--- src/rtl/core_seq_pkg.sv ---
// Shared types and constants for the instruction sequencer.
// Latency: n/a (declarations only).
// Backpressure: n/a (declarations only).
package core_seq_pkg;

  // Sequencer FSM states
  typedef enum logic [2:0] {
    IDLE,
    FETCH,
    DECODE,
    EXEC,
    WB,
    BRANCH,
    PC,
    ERR
  } state_t;

  // Instruction format codes carried in instr[1:0]
  localparam logic [1:0] FMT_BRANCH = 2'b10;
  localparam logic [1:0] FMT_RSVD   = 2'b11;

  // Watchdog counter width; must hold TIMEOUT-1
  localparam int WDOG_W = 8;

  // True for formats that go through the ALU (EXEC + WB)
  function automatic logic is_alu_fmt(input logic [1:0] fmt);
    return (fmt != FMT_BRANCH) && (fmt != FMT_RSVD);
  endfunction

endpackage

--- src/rtl/core_seq_watchdog.sv ---
// Timeout counter for the sequencer's wait states (FETCH, EXEC).
// Latency: expired is combinational from the count and the waiting input.
// Backpressure: none; counts while waiting is high, holds once at the limit.
module core_seq_watchdog
  import core_seq_pkg::*;
#(
  parameter int TIMEOUT = 16
) (
  input  logic clk,
  input  logic reset,
  input  logic clear,
  input  logic waiting,
  output logic expired
);

  localparam logic [WDOG_W-1:0] LIMIT = WDOG_W'(TIMEOUT - 1);

  logic [WDOG_W-1:0] count;

  // Limit reached while the awaited input is still low; an arriving input wins
  assign expired = waiting && (count == LIMIT);

  // Clear on wait-state entry, count every cycle spent waiting
  always_ff @(posedge clk or posedge reset) begin
    if (reset) begin
      count <= '0;
    end else if (clear) begin
      count <= '0;
    end else if (waiting && !expired) begin
      count <= count + WDOG_W'(1);
    end
  end

endmodule

--- src/rtl/core_sequencer.sv ---
// Instruction sequencer: FETCH -> DECODE -> EXEC/WB or BRANCH -> PC, with watchdog.
// Latency: instr_done in the 5th cycle counting the fetch-accept cycle (4th for branch).
// Backpressure: mem_req held until mem_valid; EXEC waits on alu_done; either wait times out to ERR.
// Optional: define CORE_SEQ_PERF_CNT_EN to build the retired-instruction counter.
module core_sequencer
  import core_seq_pkg::*;
#(
  parameter int INSTR_W = 16,
  parameter int TIMEOUT = 16
) (
  input  logic               clk,
  input  logic               reset,
  input  logic               run,
  input  logic [INSTR_W-1:0] instr_in,
  input  logic               mem_valid,
  input  logic               alu_done,
  output logic               mem_req,
  output logic [INSTR_W-1:0] instr_reg,
  output logic               en_alu,
  output logic               en_wb,
  output logic               en_pc,
  output logic               instr_done,
  output logic               busy,
  output logic               err,
  output logic [15:0]        retired_cnt
);

  state_t state;
  logic   wd_clear;
  logic   wd_wait;
  logic   wd_expired;

  // Watchdog control: clear on entry to FETCH/EXEC, count while the awaited input is low
  always_comb begin
    wd_clear = 1'b0;
    wd_wait  = 1'b0;
    case (state)
      IDLE, PC: wd_clear = run;
      DECODE:   wd_clear = is_alu_fmt(instr_reg[1:0]);
      FETCH:    wd_wait  = !mem_valid;
      EXEC:     wd_wait  = !alu_done;
      default:  ;
    endcase
  end

  core_seq_watchdog #(
    .TIMEOUT(TIMEOUT)
  ) u_watchdog (
    .clk    (clk),
    .reset  (reset),
    .clear  (wd_clear),
    .waiting(wd_wait),
    .expired(wd_expired)
  );

  assign busy = (state != IDLE) && (state != ERR);

  // Sequencer FSM; strobes are registered on the transition into their state
  always_ff @(posedge clk or posedge reset) begin
    if (reset) begin
      state      <= IDLE;
      instr_reg  <= '0;
      mem_req    <= 1'b0;
      en_alu     <= 1'b0;
      en_wb      <= 1'b0;
      en_pc      <= 1'b0;
      instr_done <= 1'b0;
      err        <= 1'b0;
    end else begin
      en_alu     <= 1'b0;
      en_wb      <= 1'b0;
      en_pc      <= 1'b0;
      instr_done <= 1'b0;
      case (state)
        IDLE: begin
          if (run) begin
            state   <= FETCH;
            mem_req <= 1'b1;
          end
        end
        FETCH: begin
          if (mem_valid) begin
            instr_reg <= instr_in;
            state     <= DECODE;
            mem_req   <= 1'b0;
          end else if (wd_expired) begin
            state   <= ERR;
            mem_req <= 1'b0;
            err     <= 1'b1;
          end
        end
        DECODE: begin
          if (instr_reg[1:0] == FMT_BRANCH) begin
            state <= BRANCH;
          end else if (instr_reg[1:0] == FMT_RSVD) begin
            // Reserved format retires as a NOP
            state      <= PC;
            en_pc      <= 1'b1;
            instr_done <= 1'b1;
          end else begin
            state  <= EXEC;
            en_alu <= 1'b1;
          end
        end
        EXEC: begin
          if (alu_done) begin
            state <= WB;
            en_wb <= 1'b1;
          end else if (wd_expired) begin
            state <= ERR;
            err   <= 1'b1;
          end
        end
        WB, BRANCH: begin
          state      <= PC;
          en_pc      <= 1'b1;
          instr_done <= 1'b1;
        end
        PC: begin
          // run is only sampled here, so a dropped run lets the instruction finish
          if (run) begin
            state   <= FETCH;
            mem_req <= 1'b1;
          end else begin
            state <= IDLE;
          end
        end
        default: begin
          state   <= ERR;
          mem_req <= 1'b0;
        end
      endcase
    end
  end

`ifdef CORE_SEQ_PERF_CNT_EN
  logic [15:0] perf_cnt;

  // Retired-instruction counter, wraps at 16 bits
  always_ff @(posedge clk or posedge reset) begin
    if (reset) begin
      perf_cnt <= 16'd0;
    end else if (instr_done) begin
      perf_cnt <= perf_cnt + 16'd1;
    end
  end

  assign retired_cnt = perf_cnt;
`else
  assign retired_cnt = 16'd0;
`endif

endmodule

--- config.mk ---
export PLATFORM = ihp-sg13g2
export DESIGN_NAME = core_sequencer
export DESIGN_NICKNAME = d
export VERILOG_FILES = /design/src/rtl/core_seq_pkg.sv /design/src/rtl/core_seq_watchdog.sv /design/src/rtl/core_sequencer.sv
export SDC_FILE = /design/constraint.sdc
export NUM_CORES = 1
export LEC_CHECK = 0
export BUFFER_PORTS_ARGS = -buffer_cell sg13g2_buf_2
export CORE_UTILIZATION = 51
export DETAILED_ROUTE_END_ITERATION = 16
export PLACE_DENSITY = 0.9
export SLEW_MARGIN = 0
export SYNTH_ARGS = -nofsm -noshare
export SYNTH_HDL_FRONTEND = slang
export SYNTH_SLANG_ARGS = --single-unit
--- constraint.sdc ---
create_clock -name clk -period 1.2 [get_ports clk]
set_input_delay 0.12 -clock clk [delete_from_list [all_inputs] [get_ports clk]]
set_output_delay 0.12 -clock clk [all_outputs]
set_load 0.03 [all_outputs]
# After elaboration in Yosys (flattened, before gate mapping)
# Index checks and enable logic that the tools add are counted.
# W data, S select, Z words.
# word_totals
ff_bits	32
in_bits	21
wordCells	72
# classes
add_sub_neg	1
n_eq_ne	17
muxes	28
bitwise	1
reduce_logical	17
# op_table
operator	n
$mux W3	6
$pmux W3 S6	1
$mux W8	2
$mux W1	14
$ne A2 B2 Y1 const B	5
$eq A3 B3 Y1 const B	3
$add A8 B1 Y8 const B	1
$eq A8 B4 Y1 const B	1
$pmux W1 S2	4
$eq A3 B2 Y1 const B	2
$reduce_and A3 Y1	2
$eq A2 B2 Y1 const B	2
$logic_and A1 B1 Y1	4
$reduce_bool A2 Y1	2
$reduce_or A2 Y1	2
$reduce_or A4 Y1	1
$eq A3 B1 Y1 const B	1
$logic_not A1 Y1	3
$logic_not A3 Y1	1
$ne A3 B2 Y1 const B	1
$ne A3 B3 Y1 const B	1
$pmux W1 S3	1
$reduce_bool A3 Y1	1
$ne A2 B1 Y1 const B	1
2 further kinds	2

# Longest topological paths before layout
# Gate-level depths: netlist (run 1).
# depth
word_depth	7
mapped_depth	6
ltp_nobuf	4

# By module
# A second synthesis (run 1) with hierarchy kept.
# hier_totals
cells_unflattened	155
area_unflattened_um2	2837.6
# modules_own_cells
module	n_inst	cells_each	area_each_um2	seq_area_each_um2
core_sequencer	1	109	2073.8	1175.7
core_seq_watchdog	1	46	763.9	391.9

# Worst setup path after synthesis (run 1)
# Ideal clock, no wire load.
# synth_path
path_kind	flip-flop to flip-flop
start	register state[0]
end	register instr_reg[1]
setup_ns	0.123
arrival_ns	0.920
path_slack_ns	0.156
path_stages_with_launch	7
path_buffers	3
synth_period_minus_slack_ns	1.044
path_cell_list	dfrbpq_1 > buf_8 > nand2b_2 > buf_8 > nor3_2 > buf_8 > mux2_1
# synth_between
elab_chain_cells	2
# synth_rtl
item	line	rtl
from (decl)	core_sequencer.sv:28	state_t state;
from (signal assigned)	core_sequencer.sv:61	state <= IDLE;
from (signal assigned)	core_sequencer.sv:77	state <= FETCH;
from (signal assigned)	core_sequencer.sv:84	state <= DECODE;
$eq A3 B1 Y1	core_sequencer.sv:74	case (state)
$reduce_and A2 Y1 (no line)	n/a	
to (signal assigned)	core_sequencer.sv:83	instr_reg <= instr_in;
to (decl)	core_sequencer.sv:18	output logic [INSTR_W-1:0] instr_reg,
# No other way between the ends.
# A chain may end at the register's enable or synchronous reset.

# Worst setup path after layout (run 1)
# layout_path
start	register u_watchdog.count[0]
end	register u_watchdog.count[4]
# layout_between
elab_chain_cells	5
# layout_rtl
item	line	rtl
from (decl)	core_seq_watchdog.sv:18	logic [WDOG_W-1:0] count;
from (signal assigned)	core_seq_watchdog.sv:30	count <= count + WDOG_W'(1);
parallel branches: the longest is 5 deep, another holds $add A8 B1 Y8	n/a	
# Several ways; the timed one is not identified. The select of a mux whose other input is x is not followed.

==> metrics.cfg, run 1 <==
[sta]
fmax_mhz=922.4
finalMaxSlewViolations=0
period_minus_slack_ns=1.084
fin_tns_setup_ns=0
hold_viol_final=0
slew_headroom_pct=89.13
fin_crit_sh_pct=90.34
grt_setup_unrepaired=no
finalSetupViolations=0
worst_slew_pin_slew_ns=0.2726
fin_worst_skew_ns=0.003451
drv_fanout=0

[detailed_routing]
routedWlPerCell_um=24.63
drt_first_pass_iters=4
routed-wl-metal4_um=173
routedLengthmetal2_um=2952
drcViolationCount=0
wl_metal3_um=2155
drt-vias-per-instance=5.558
drt_wl_total_um=5295
route.antenna.remaining_nets=0
detailed_route_via_count=1195
starting_drc_count_in_detailed_routing=89

[power]
powerDensity_mw_per_mm2=1192
ir_worst_vdd_uv=7638
cellLeakagePower_nw=138.2

[synthesis]
synth_xor_xnor_area_share_pct=2.530
most_repeated_cell_in_the_gate_level_netlist_after_synthesis=sg13g2_dfrbpq_1
synth.largest_area_cell=sg13g2_dfrbpq_1
synth.top_cells.by_area=sg13g2_dfrbpq_1, sg13g2_mux2_1, sg13g2_buf_1, sg13g2_mux2_2, sg13g2_a21oi_1
syn_area_per_cell_um2=18.51
synth-compound-area-share_pct=7.270
yosysTopAreaCellShare_pct=54.65
ys.flop_type=sg13g2_dfrbpq_1
yosys-mux-area-fraction_pct=11.13
synthesis.yosys.warnings=1
post_synth_instance_area_mm2=0.002869
syn-instance-count=155
synth.top_cells.by_count=sg13g2_dfrbpq_1, sg13g2_buf_1, sg13g2_mux2_1
count_of_distinct_cell_types_in_the_synthesized_netlist=27
synth.yosys.seq_area_share_pct=54.65
main_combinational_cell_family_by_area_after_synthesis=simple AND/OR/NAND/NOR gates
ys_seq_elements=32
simple_gate_share_of_the_synthesized_area_pct=15.31

[place]
dpl.hpwl_um=4231
place_congestion=0.5078
numPortBuffers=43
postPlaceCellArea_mm2=0.003268

[setup_path]
critical-path-slowest-cell=sg13g2_nand4_1
critical_path.max_stage_delay_ns=0.27
arrival_ns=1.18
worst_setup_path_end_kind=register
worstSetupPathType=register to register
crit_required_ns=1.29
cp_cell_sequence=nand4_1 > nor4_1 > xnor2_1 > nor2_1
critical_path.max_fanout=5
critPathBufInv=0
worstSetupStartpointType=register
cpLargestDelayFamily=simple AND/OR/NAND/NOR gates

[floorplanning]
die_height_um=110.0
floorplan.die_area_mm2=0.01210
effective_utilization_at_floorplan_pct=53.68
core_region_area_mm2=0.005343
die_width_um=110.0
taps=0
placementRows=19
ios=60

[min_path]
hold_class=input pin to register

[cts]
clk_path_buf_depth=2
cts_tree=built
worst_skew_pair.late_latency_ns=0.21
cts-root-buf=sg13g2_buf_4
clkSlewWorstSetupHoldPaths_ns=0.04
cts_setup_buffers=0
clock_sink_count=32
h-tree-depth=3
cts_made_buffers=9

[layout]
fin_nets=238
largest_register_ffs=16
area_growth_pct=18.91
number_of_filler_cells_placed_in_the_layout=275
antenna_cells_inserted=0
stdcell_area_mm2=0.003411
drive_gt1_share_pct=31.16

[run]
timing.max_cap.violations=0

[grt]
grt_pass1_wl_um=8179
global_route.usage.total_pct=6.370
grt_pass1_vias=1302
antenna_violations_before_repair=0
grt_overflow_total=0
grt_start_max_net_pins=9

[run_status]
run_status=complete, no violations

==> cells in the final DEF, fill, tap and decap left out <==
cell type | Yosys | routed
sg13g2_a21o_1 | 1 | 1
sg13g2_a21oi_1 | 9 | 9
sg13g2_a22oi_1 | 3 | 3
sg13g2_and3_1 | 1 | 1
sg13g2_buf_1 | 18 | 11
sg13g2_buf_2 | 1 | 47
sg13g2_buf_4 | 0 | 9
sg13g2_dfrbpq_1 | 32 | 32
sg13g2_inv_1 | 8 | 6
sg13g2_inv_2 | 0 | 2
sg13g2_mux2_1 | 11 | 11
sg13g2_mux2_2 | 6 | 6
sg13g2_nand2_1 | 10 | 10
sg13g2_nand2b_1 | 2 | 2
sg13g2_nand2b_2 | 1 | 1
sg13g2_nand3_1 | 2 | 2
sg13g2_nand3b_1 | 1 | 1
sg13g2_nand4_1 | 3 | 3
sg13g2_nor2_1 | 9 | 9
sg13g2_nor2b_1 | 3 | 2
sg13g2_nor2b_2 | 0 | 1
sg13g2_nor3_1 | 6 | 6
sg13g2_nor3_2 | 1 | 1
sg13g2_nor4_1 | 5 | 5
sg13g2_o21ai_1 | 9 | 9
sg13g2_or2_1 | 3 | 3
sg13g2_or3_1 | 1 | 1
sg13g2_tielo | 1 | 16
sg13g2_xnor2_1 | 5 | 5
==> worst reg2reg max path: cells and delay by family (launching register included) <==
kind	cells	stage delay (ns)
flip-flops	1	0.22
XOR/XNOR	1	0.15
AND/OR/NAND/NOR	3	0.59
==> routing by layer <==
layer	part of all wire, %	GRT usage (%)	up-vias
Metal5	0.26	0	-
Metal4	3.3	0.03997	2
Metal3	41	9.172	29
Metal2	56	17.39	514
Metal1	-	-	650
==> final timing paths <==
check / start / to / slack [ns] / cells past startpoint
min: alu_done / en_wb / 0.07 / 3
max reg2reg: u_watchdog.count[0] / u_watchdog.count[4] / 0.12 / 4
min in group asynchronous: reset / instr_reg[5] / 0.22 / 2
min reg2reg: err / err / 0.30 / 1
max in group asynchronous: reset / err / 0.68 / 3
max: u_watchdog.count[0] / u_watchdog.count[4] / 0.12 / 4
==> report_power, final <==
group	switching, mW	internal (mW)	total (mW)
Clock	0.226	0.273	0.499
Sequential	0.151	1.98	2.13
Combinational	0.857	0.583	1.44
==> layout make-up <==
cell class / count / area [µm²] / area share, %
inverters: 8 / 47.17 / 1.383
clock buffers: 9 / 130.6 / 3.830
tie cells: 16 / 116.1 / 3.404
multi-input cells: 92 / 1043 / 30.59
repair buffers: 58 / 506.2 / 14.84
flip-flops and latches: 32 / 1568 / 45.96
==> metrics by stage <==
step           setup slack [ns]  power [mW]  hold slack [ns]  util [%]  instances
2_1_floorplan            0.1563       3.157           0.2063         -        170
3_3_place_gp             0.1853       3.522           0.2726     61.15        206
3_5_place_dp            0.08856       3.567           0.2959     61.15        206
4_1_cts                 0.01605       4.071          0.06598     63.60        215
5_1_grt                0.007301       4.280          0.05449     63.84        215
6_report                 0.1159       4.067          0.07378     63.84        215
==> timing repair <==
item,4_1_cts,5_1_grt
gates resized for setup,0,6
hold buffers,0,0
setup endpoints to repair,0,2
==> logic make-up after synthesis <==
family / after synthesis
simple gates: 48
flops: 32
xor+xnor: 5
other cells: 1
buf+inv: 30
compound gates: 22
mux: 17
(Power assumes the default switching activity.)
==> run 2: changes to the inputs <==
--- a/config.mk
+++ b/config.mk
@@ -9,6 +9,7 @@
 export CORE_UTILIZATION = 51
 export DETAILED_ROUTE_END_ITERATION = 16
 export PLACE_DENSITY = 0.9
+export REMOVE_ABC_BUFFERS = 1
 export SLEW_MARGIN = 0
 export SYNTH_ARGS = -nofsm -noshare
 export SYNTH_HDL_FRONTEND = slang
==> run 2 against run 1 <==
Core utilization unchanged; clock skew about the same; wire length decreased by 0.17%; sequential share of layout area unchanged; critical path type unchanged; largest cell class unchanged; largest power group unchanged; highest routed layer is now Metal4.
==> metrics.cfg, run 2 (synthesis gave the netlist of run 1 again) <==
[setup_path]
worstSetupPathType=register to register
worstSetupStartpointType=register
cp_cell_sequence=nand4_1 > nor4_1 > xnor2_1 > nor2_1
crit_required_ns=1.29  ; about the same
critical_path.max_fanout=5  ; unchanged
r2r.worst_path.cells=4  ; unchanged
arrival_ns=1.19  ; about the same
critical_path.max_stage_delay_ns=0.29  ; +0.02 ns
critical-path-slowest-cell=sg13g2_nor4_1
worst_setup_path_end_kind=register

[power]
power.internal_mw=2.821  ; -0.44%
powerDensity_mw_per_mm2=1186  ; -0.56%
sw_frac_of_total_pct=30.24  ; -0.086 points
power_switching_mw=1.223  ; -0.84%
cellLeakagePower_nw=142.5  ; +3.1%
power.share.sequential_pct=52.8  ; +0.5 points
clockPowerShare_pct=12.3  ; about the same
comb_power_share_pct=34.9  ; -0.5 points
ir_worst_vdd_uv=5632  ; -26%

[sta]
fmax_mhz=907.3  ; -1.6%
hold_viol_final=0  ; unchanged
drv_fanout=0  ; unchanged
finalSetupViolations=0  ; unchanged
slew_headroom_pct=89.00  ; -0.12 points
worst_slew_pin_slew_ns=0.2757  ; +0.003096 ns
fin_worst_skew_ns=0.003387  ; -0.00006396 ns
grt_setup_unrepaired=no
fin_crit_sh_pct=91.85  ; +1.5 points
finalMaxSlewViolations=0  ; unchanged
fin_tns_setup_ns=0  ; unchanged
period_minus_slack_ns=1.102  ; +0.01804 ns

[cts]
clk_path_buf_depth=2  ; unchanged
cts-root-buf=sg13g2_buf_4
clkSlewWorstSetupHoldPaths_ns=0.04  ; about the same
post_cts_resize_count=0  ; unchanged
cts_made_buffers=9  ; unchanged
clock_sink_count=32  ; unchanged
cts_setup_buffers=0  ; unchanged
worst_skew_pair.late_latency_ns=0.21  ; about the same
postCtsHoldBufs=0  ; unchanged
cts_tree=built
h-tree-depth=3  ; unchanged

[floorplanning]
ios=60  ; unchanged
die_width_um=110.0  ; unchanged
die_height_um=110.0  ; unchanged
floorplan.die_area_mm2=0.01210  ; unchanged
effective_utilization_at_floorplan_pct=53.68  ; unchanged
core_region_area_mm2=0.005343  ; unchanged
taps=0  ; unchanged
placementRows=19  ; unchanged

[layout]
largest_register_ffs=16  ; unchanged
leading_cell_type_in_the_layout_fill_and_taps_excluded=sg13g2_buf_2
final_util_pct=63.84  ; unchanged
most_frequent_cells_in_the_layout=sg13g2_buf_2, sg13g2_dfrbpq_1, sg13g2_tielo
antenna_cells_inserted=0  ; unchanged
area_growth_pct=18.91  ; unchanged
fin_nets=238  ; unchanged
stdcell_area_mm2=0.003411  ; unchanged
number_of_filler_cells_placed_in_the_layout=255  ; -7.3%
drive_gt1_share_pct=30.70  ; -0.47 points

[detailed_routing]
starting_drc_count_in_detailed_routing=133  ; +49%
drt_first_pass_iters=4  ; unchanged
wl_metal3_um=2115  ; -1.9%
detailed_route_via_count=1192  ; -0.25%
drt-vias-per-instance=5.544  ; -0.25%
routedLengthmetal2_um=3036  ; +2.8%
routed-wl-metal4_um=135  ; -22%
route.antenna.remaining_nets=0  ; unchanged
drcViolationCount=0  ; unchanged
routedWlPerCell_um=24.59  ; -0.17%
drt_wl_total_um=5286  ; -0.17%

[grt]
grt_pass1_wl_um=8056  ; -1.5%
grt_overflow_total=0  ; unchanged
grt_pass1_vias=1220  ; -6.3%
antenna_violations_before_repair=0  ; unchanged
grt_start_max_net_pins=9  ; unchanged
global_route.usage.total_pct=6.191  ; -0.18 points

[min_path]
timing.hold.worst_path_depth=3  ; unchanged
hold_class=input pin to register

[place]
numPortBuffers=43  ; unchanged
place_congestion=0.5409  ; +6.5%
dpl.hpwl_um=4319  ; +2.1%
postPlaceCellArea_mm2=0.003270  ; about the same

[run]
timing.max_cap.violations=0  ; unchanged

[run_status]
run_status=complete, no violations

## run 2: worst paths after layout
kind | from | end | slack, ns
setup / recovery | u_watchdog.count[0] | u_watchdog.count[4] | 0.1
hold / removal | alu_done | en_wb | 0.08
setup reg to reg | u_watchdog.count[0] | u_watchdog.count[4] | 0.1
hold reg to reg | err | err | 0.30
max in group asynchronous | reset | u_watchdog.count[0] | 0.64
min in group asynchronous | reset | instr_reg[14] | 0.25
## run 2: cell type report
class / instances / area, µm² / share of cell area [%]
Multi-Input combinational cell: 92 / 1047 / 30.69
Clock buffer: 9 / 130.6 / 3.830
Tie cell: 16 / 116.1 / 3.404
Sequential cell: 32 / 1568 / 45.96
Inverter: 8 / 45.36 / 1.330
Timing Repair Buffer: 58 / 504.4 / 14.79
## run 2: critical path, delay by kind of cell, from the launching register on
family / cells / cell delay, ns
and+or+nand+nor: 3 / 0.62
DFF: 1 / 0.22
xor gates and xnor gates: 1 / 0.15
## run 2: power by group through the flow
stage          registers, mW  logic (mW)  clock network (mW)
6_report                2.13        1.41               0.499
5_1_grt                 2.17        1.53               0.550
4_1_cts                 2.14        1.40               0.505
3_5_place_dp            2.15        1.40                   0
3_3_place_gp            2.14        1.38                   0
2_1_floorplan           2.46       0.590                   0
## run 2: per-stage QoR
step                setup slack, ns  std cells  total power, mW  hold slack, ns
global route               0.004749        215            4.249         0.06917
floorplan                  -0.08268        148            3.050          0.2066
CTS                         0.02585        215            4.045         0.07728
global placement             0.1660        206            3.520          0.2900
detailed placement          0.08222        206            3.553          0.2977
finish                      0.09783        215            4.044         0.07869
## run 2: metal layers
| metal | vias to the layer above | global-route usage (%) | share of wire, % |
|---|---|---|---|
| Metal5 | - | 0 | 0 |
| Metal4 | 0 | 0 | 2.6 |
| Metal3 | 34 | 8.787 | 40 |
| Metal2 | 510 | 17.11 | 57 |
| Metal1 | 648 | - | - |
==> run 3: changes to the inputs <==
--- a/config.mk
+++ b/config.mk
@@ -5,10 +5,11 @@
 export SDC_FILE = /design/constraint.sdc
 export NUM_CORES = 1
 export LEC_CHECK = 0
+export ABC_AREA = 1
 export BUFFER_PORTS_ARGS = -buffer_cell sg13g2_buf_2
-export CORE_UTILIZATION = 51
+export CORE_UTILIZATION = 50
 export DETAILED_ROUTE_END_ITERATION = 16
-export PLACE_DENSITY = 0.9
+export PLACE_DENSITY = 0.88
 export REMOVE_ABC_BUFFERS = 1
 export SLEW_MARGIN = 0
 export SYNTH_ARGS = -nofsm -noshare
==> constraint.sdc (replaced) <==
create_clock -name clk -period 1.2 [get_ports clk]
set_input_delay 0.06 -clock clk [delete_from_list [all_inputs] [get_ports clk]]
set_output_delay 0.06 -clock clk [all_outputs]
set_load 0.03 [all_outputs]
==> run 3 against run 2 <==
Non-clock buffer count rose by 4; register-to-register slack worse by 0.03 ns; area after synthesis is 1.9% lower; die area hardly changed; power rose by 5.8%; fmax fell by 2.9%; sequential cell count unchanged; cell area up 1.6%; hold slack got worse by 0.050 ns; setup slack got worse by 0.033 ns.
==> metrics.cfg, run 3 <==
[cts]
worst_skew_pair.late_latency_ns=0.22  ; about the same
clkSlewWorstSetupHoldPaths_ns=0.04  ; about the same
cts_tree=built
clk_path_buf_depth=2  ; unchanged
cts-root-buf=sg13g2_buf_4
h-tree-depth=3  ; unchanged
cts_made_buffers=9  ; unchanged
clock_sink_count=32  ; unchanged

[grt]
grt-busiest-layer=Metal2
global_route.usage.total_pct=6.542  ; +0.35 points
metal2_usage_pct=18.72  ; +1.6 points
grt_util_metal4_pct=0  ; unchanged
grt_pass1_vias=1245  ; +2.0%
grt_pass1_wl_um=8416  ; +4.5%
grt_use_metal3_pct=8.787  ; unchanged
grt_overflow_total=0  ; unchanged
antenna_violations_before_repair=0  ; unchanged
grt_start_max_net_pins=9  ; unchanged

[power]
totalPowerFinal_mw=4.279  ; +5.8%
cellLeakagePower_nw=138.8  ; -2.6%
ir_worst_vdd_uv=9364  ; +66%
powerDensity_mw_per_mm2=1234  ; +4.1%

[detailed_routing]
drt-vias-per-instance=5.316  ; -4.1%
drt_wl_total_um=5466  ; +3.4%
starting_drc_count_in_detailed_routing=150  ; +13%
route.antenna.remaining_nets=0  ; unchanged
drcViolationCount=0  ; unchanged
routedWlPerCell_um=23.97  ; -2.5%
detailed_route_via_count=1212  ; +1.7%
drt_first_pass_iters=4  ; unchanged

[sta]
worst_slew_pin_slew_ns=0.2732  ; -0.002497 ns
fmax_mhz=881.0  ; -2.9%
finalSetupViolations=0  ; unchanged
period_minus_slack_ns=1.135  ; +0.03289 ns
fin_crit_sh_pct=94.59  ; +2.7 points
setup_ws_ns=0.06493  ; -0.03289 ns
slew_headroom_pct=89.10  ; +0.099 points
hold_slack_ns=0.02869  ; -0.05001 ns
hold_viol_final=0  ; unchanged
finalMaxSlewViolations=0  ; unchanged
fin_worst_skew_ns=0.004869  ; +0.001482 ns
drv_fanout=0  ; unchanged

[layout]
antenna_cells_inserted=0  ; unchanged
leading_cell_type_in_the_layout_fill_and_taps_excluded=sg13g2_buf_2
number_of_filler_cells_placed_in_the_layout=266  ; +4.3%
multi_input_comb_area_um2=990.7  ; -5.4%
largest_register_ffs=16  ; unchanged
area_growth_pct=23.21
drive_gt1_share_pct=32.02  ; +1.3 points
fin_nets=251  ; +5.5%
seqCellArea_mm2=0.001571  ; +0.23%
post_layout_nonfiller_instances=228  ; +6.0%
most_frequent_cells_in_the_layout=sg13g2_buf_2, sg13g2_dfrbpq_1, sg13g2_inv_1

[min_path]
hold_class=input pin to register

[synthesis]
count_of_distinct_cell_types_in_the_synthesized_netlist=24  ; -11%
most_repeated_cell_in_the_gate_level_netlist_after_synthesis=sg13g2_dfrbpq_1
post_synth_instance_area_mm2=0.002814  ; -1.9%
synth.largest_area_cell=sg13g2_dfrbpq_1
synth.yosys.seq_area_share_pct=55.71  ; +1.1 points
synth.top_cells.by_count=sg13g2_dfrbpq_1, sg13g2_buf_1, sg13g2_inv_1
ys.flop_type=sg13g2_dfrbpq_1
synthesis.yosys.warnings=1  ; unchanged
synth.top_cells.by_area=sg13g2_dfrbpq_1, sg13g2_mux2_1, sg13g2_buf_1, sg13g2_nand2_1, sg13g2_nor2_1
ys_seq_elements=32  ; unchanged
syn-instance-count=162  ; +4.5%
syn_area_per_cell_um2=17.37  ; -6.1%
yosysTopAreaCellShare_pct=55.71  ; +1.1 points

[place]
numPortBuffers=43  ; unchanged
place_congestion=0.5250  ; -2.9%
placed_cells_incl_taps=212  ; +2.9%
dpl.hpwl_um=4293  ; -0.60%
pre_cts_ws_ns=-0.02876  ; -0.1110 ns

[floorplanning]
placementRows=19  ; unchanged
ios=60  ; unchanged
core_region_area_mm2=0.005343  ; unchanged
floorplan.die_area_mm2=0.01210  ; about the same
taps=0  ; unchanged
effective_utilization_at_floorplan_pct=52.67  ; -1.0 points
die_height_um=110.0  ; about the same
die_width_um=110.0  ; about the same

[setup_path]
worst_setup_path_end_kind=register
reg2reg_slack_ns=0.06  ; -0.03 ns
worstReg2RegStart=state[1]
arrival_ns=1.23  ; +0.04 ns
critical_path.reg2reg.endpoint=instr_reg[8]
crit_required_ns=1.30  ; about the same
worstSetupStartpointType=register
setup.worst_path.end=instr_reg[8]
critical_path.max_fanout=8  ; +3
r2r.worst_path.cells=5  ; +1
worstSetupPathType=register to register
startpoint=state[1]

[run]
timing.max_cap.violations=0  ; unchanged

[run_status]
run_status=complete, no violations

[run 3: cell types whose count changed after synthesis, sizes merged, moves of 5 or more]
cell / delta
inv: +10
nor4: -5
nand2: +10
nor2: +9
xnor2: -5
[run 3: worst min-delay path by stage]
stage / end / from / cells after the start / slack [ns]
2_1_floorplan: en_wb / alu_done / 1 / 0.15
3_3_place_gp: en_wb / alu_done / 2 / 0.23
3_5_place_dp: en_wb / alu_done / 2 / 0.23
4_1_cts: en_wb / alu_done / 2 / 0.002
5_1_grt: instr_reg[0] / instr_in[0] / 2 / 0.01
6_report: instr_reg[0] / instr_in[0] / 2 / 0.03
[run 3: repair_timing]
item,in CTS,in global routing
pin swaps,1,2
endpoints found under the setup margin,4,18
setup buffers,2,4
endpoints found under the hold margin,0,1
hold buffers,0,1
gates resized for setup,0,4
[run 3: routing by layer]
metal | vias to the layer above | part of all wire, % | wire (µm)
Metal5 | - | 0 | 0
Metal4 | 0 | 3.0 | 163
Metal3 | 32 | 39 | 2109
Metal2 | 524 | 58 | 3192
Metal1 | 656 | - | -
[run 3: critical path, stage by stage (launching register included)]
cell	delay [ns]
sg13g2_dfrbpq_1	0.24
sg13g2_nor2_2	0.09
sg13g2_buf_1	0.11
sg13g2_nand3_1	0.25
sg13g2_buf_4	0.18
sg13g2_mux2_1	0.15
[run 3: per-stage QoR]
stage	instance area [µm²]	util, %	setup TNS [ns]
after floorplan	2767	-	-1.080
after global placement	3259	60.98	0
after detailed placement	3259	60.98	-0.04935
after CTS	3404	63.70	0
after global routing	3467	64.89	-0.03195
final	3467	64.89	0
[run 3: power breakdown]
| part | switching, mW | internal [mW] |
|---|---|---|
| logic | 0.909 | 0.602 |
| clock network | 0.239 | 0.273 |
| registers | 0.204 | 2.05 |
| total | 1.35 | 2.93 |
[run 3: cell families after synthesis]
kind of cell	Yosys count	synth area share (%)
AND/OR/NAND/NOR	59	19.15
buffers and inverters	38	9.091
flip-flops	32	55.71
AO/OA/AOI/OAI	16	5.480
multiplexers	16	10.32
other	1	0.2579
[run 3: area by class of cell]
cell class | instances | share of cell area (%)
Tie cell | 16 | 3.349
Inverter | 18 | 2.878
Sequential cell | 32 | 45.32
Multi-Input combinational cell | 91 | 28.57
Clock buffer | 9 | 3.768
Timing Repair Buffer | 62 | 16.12
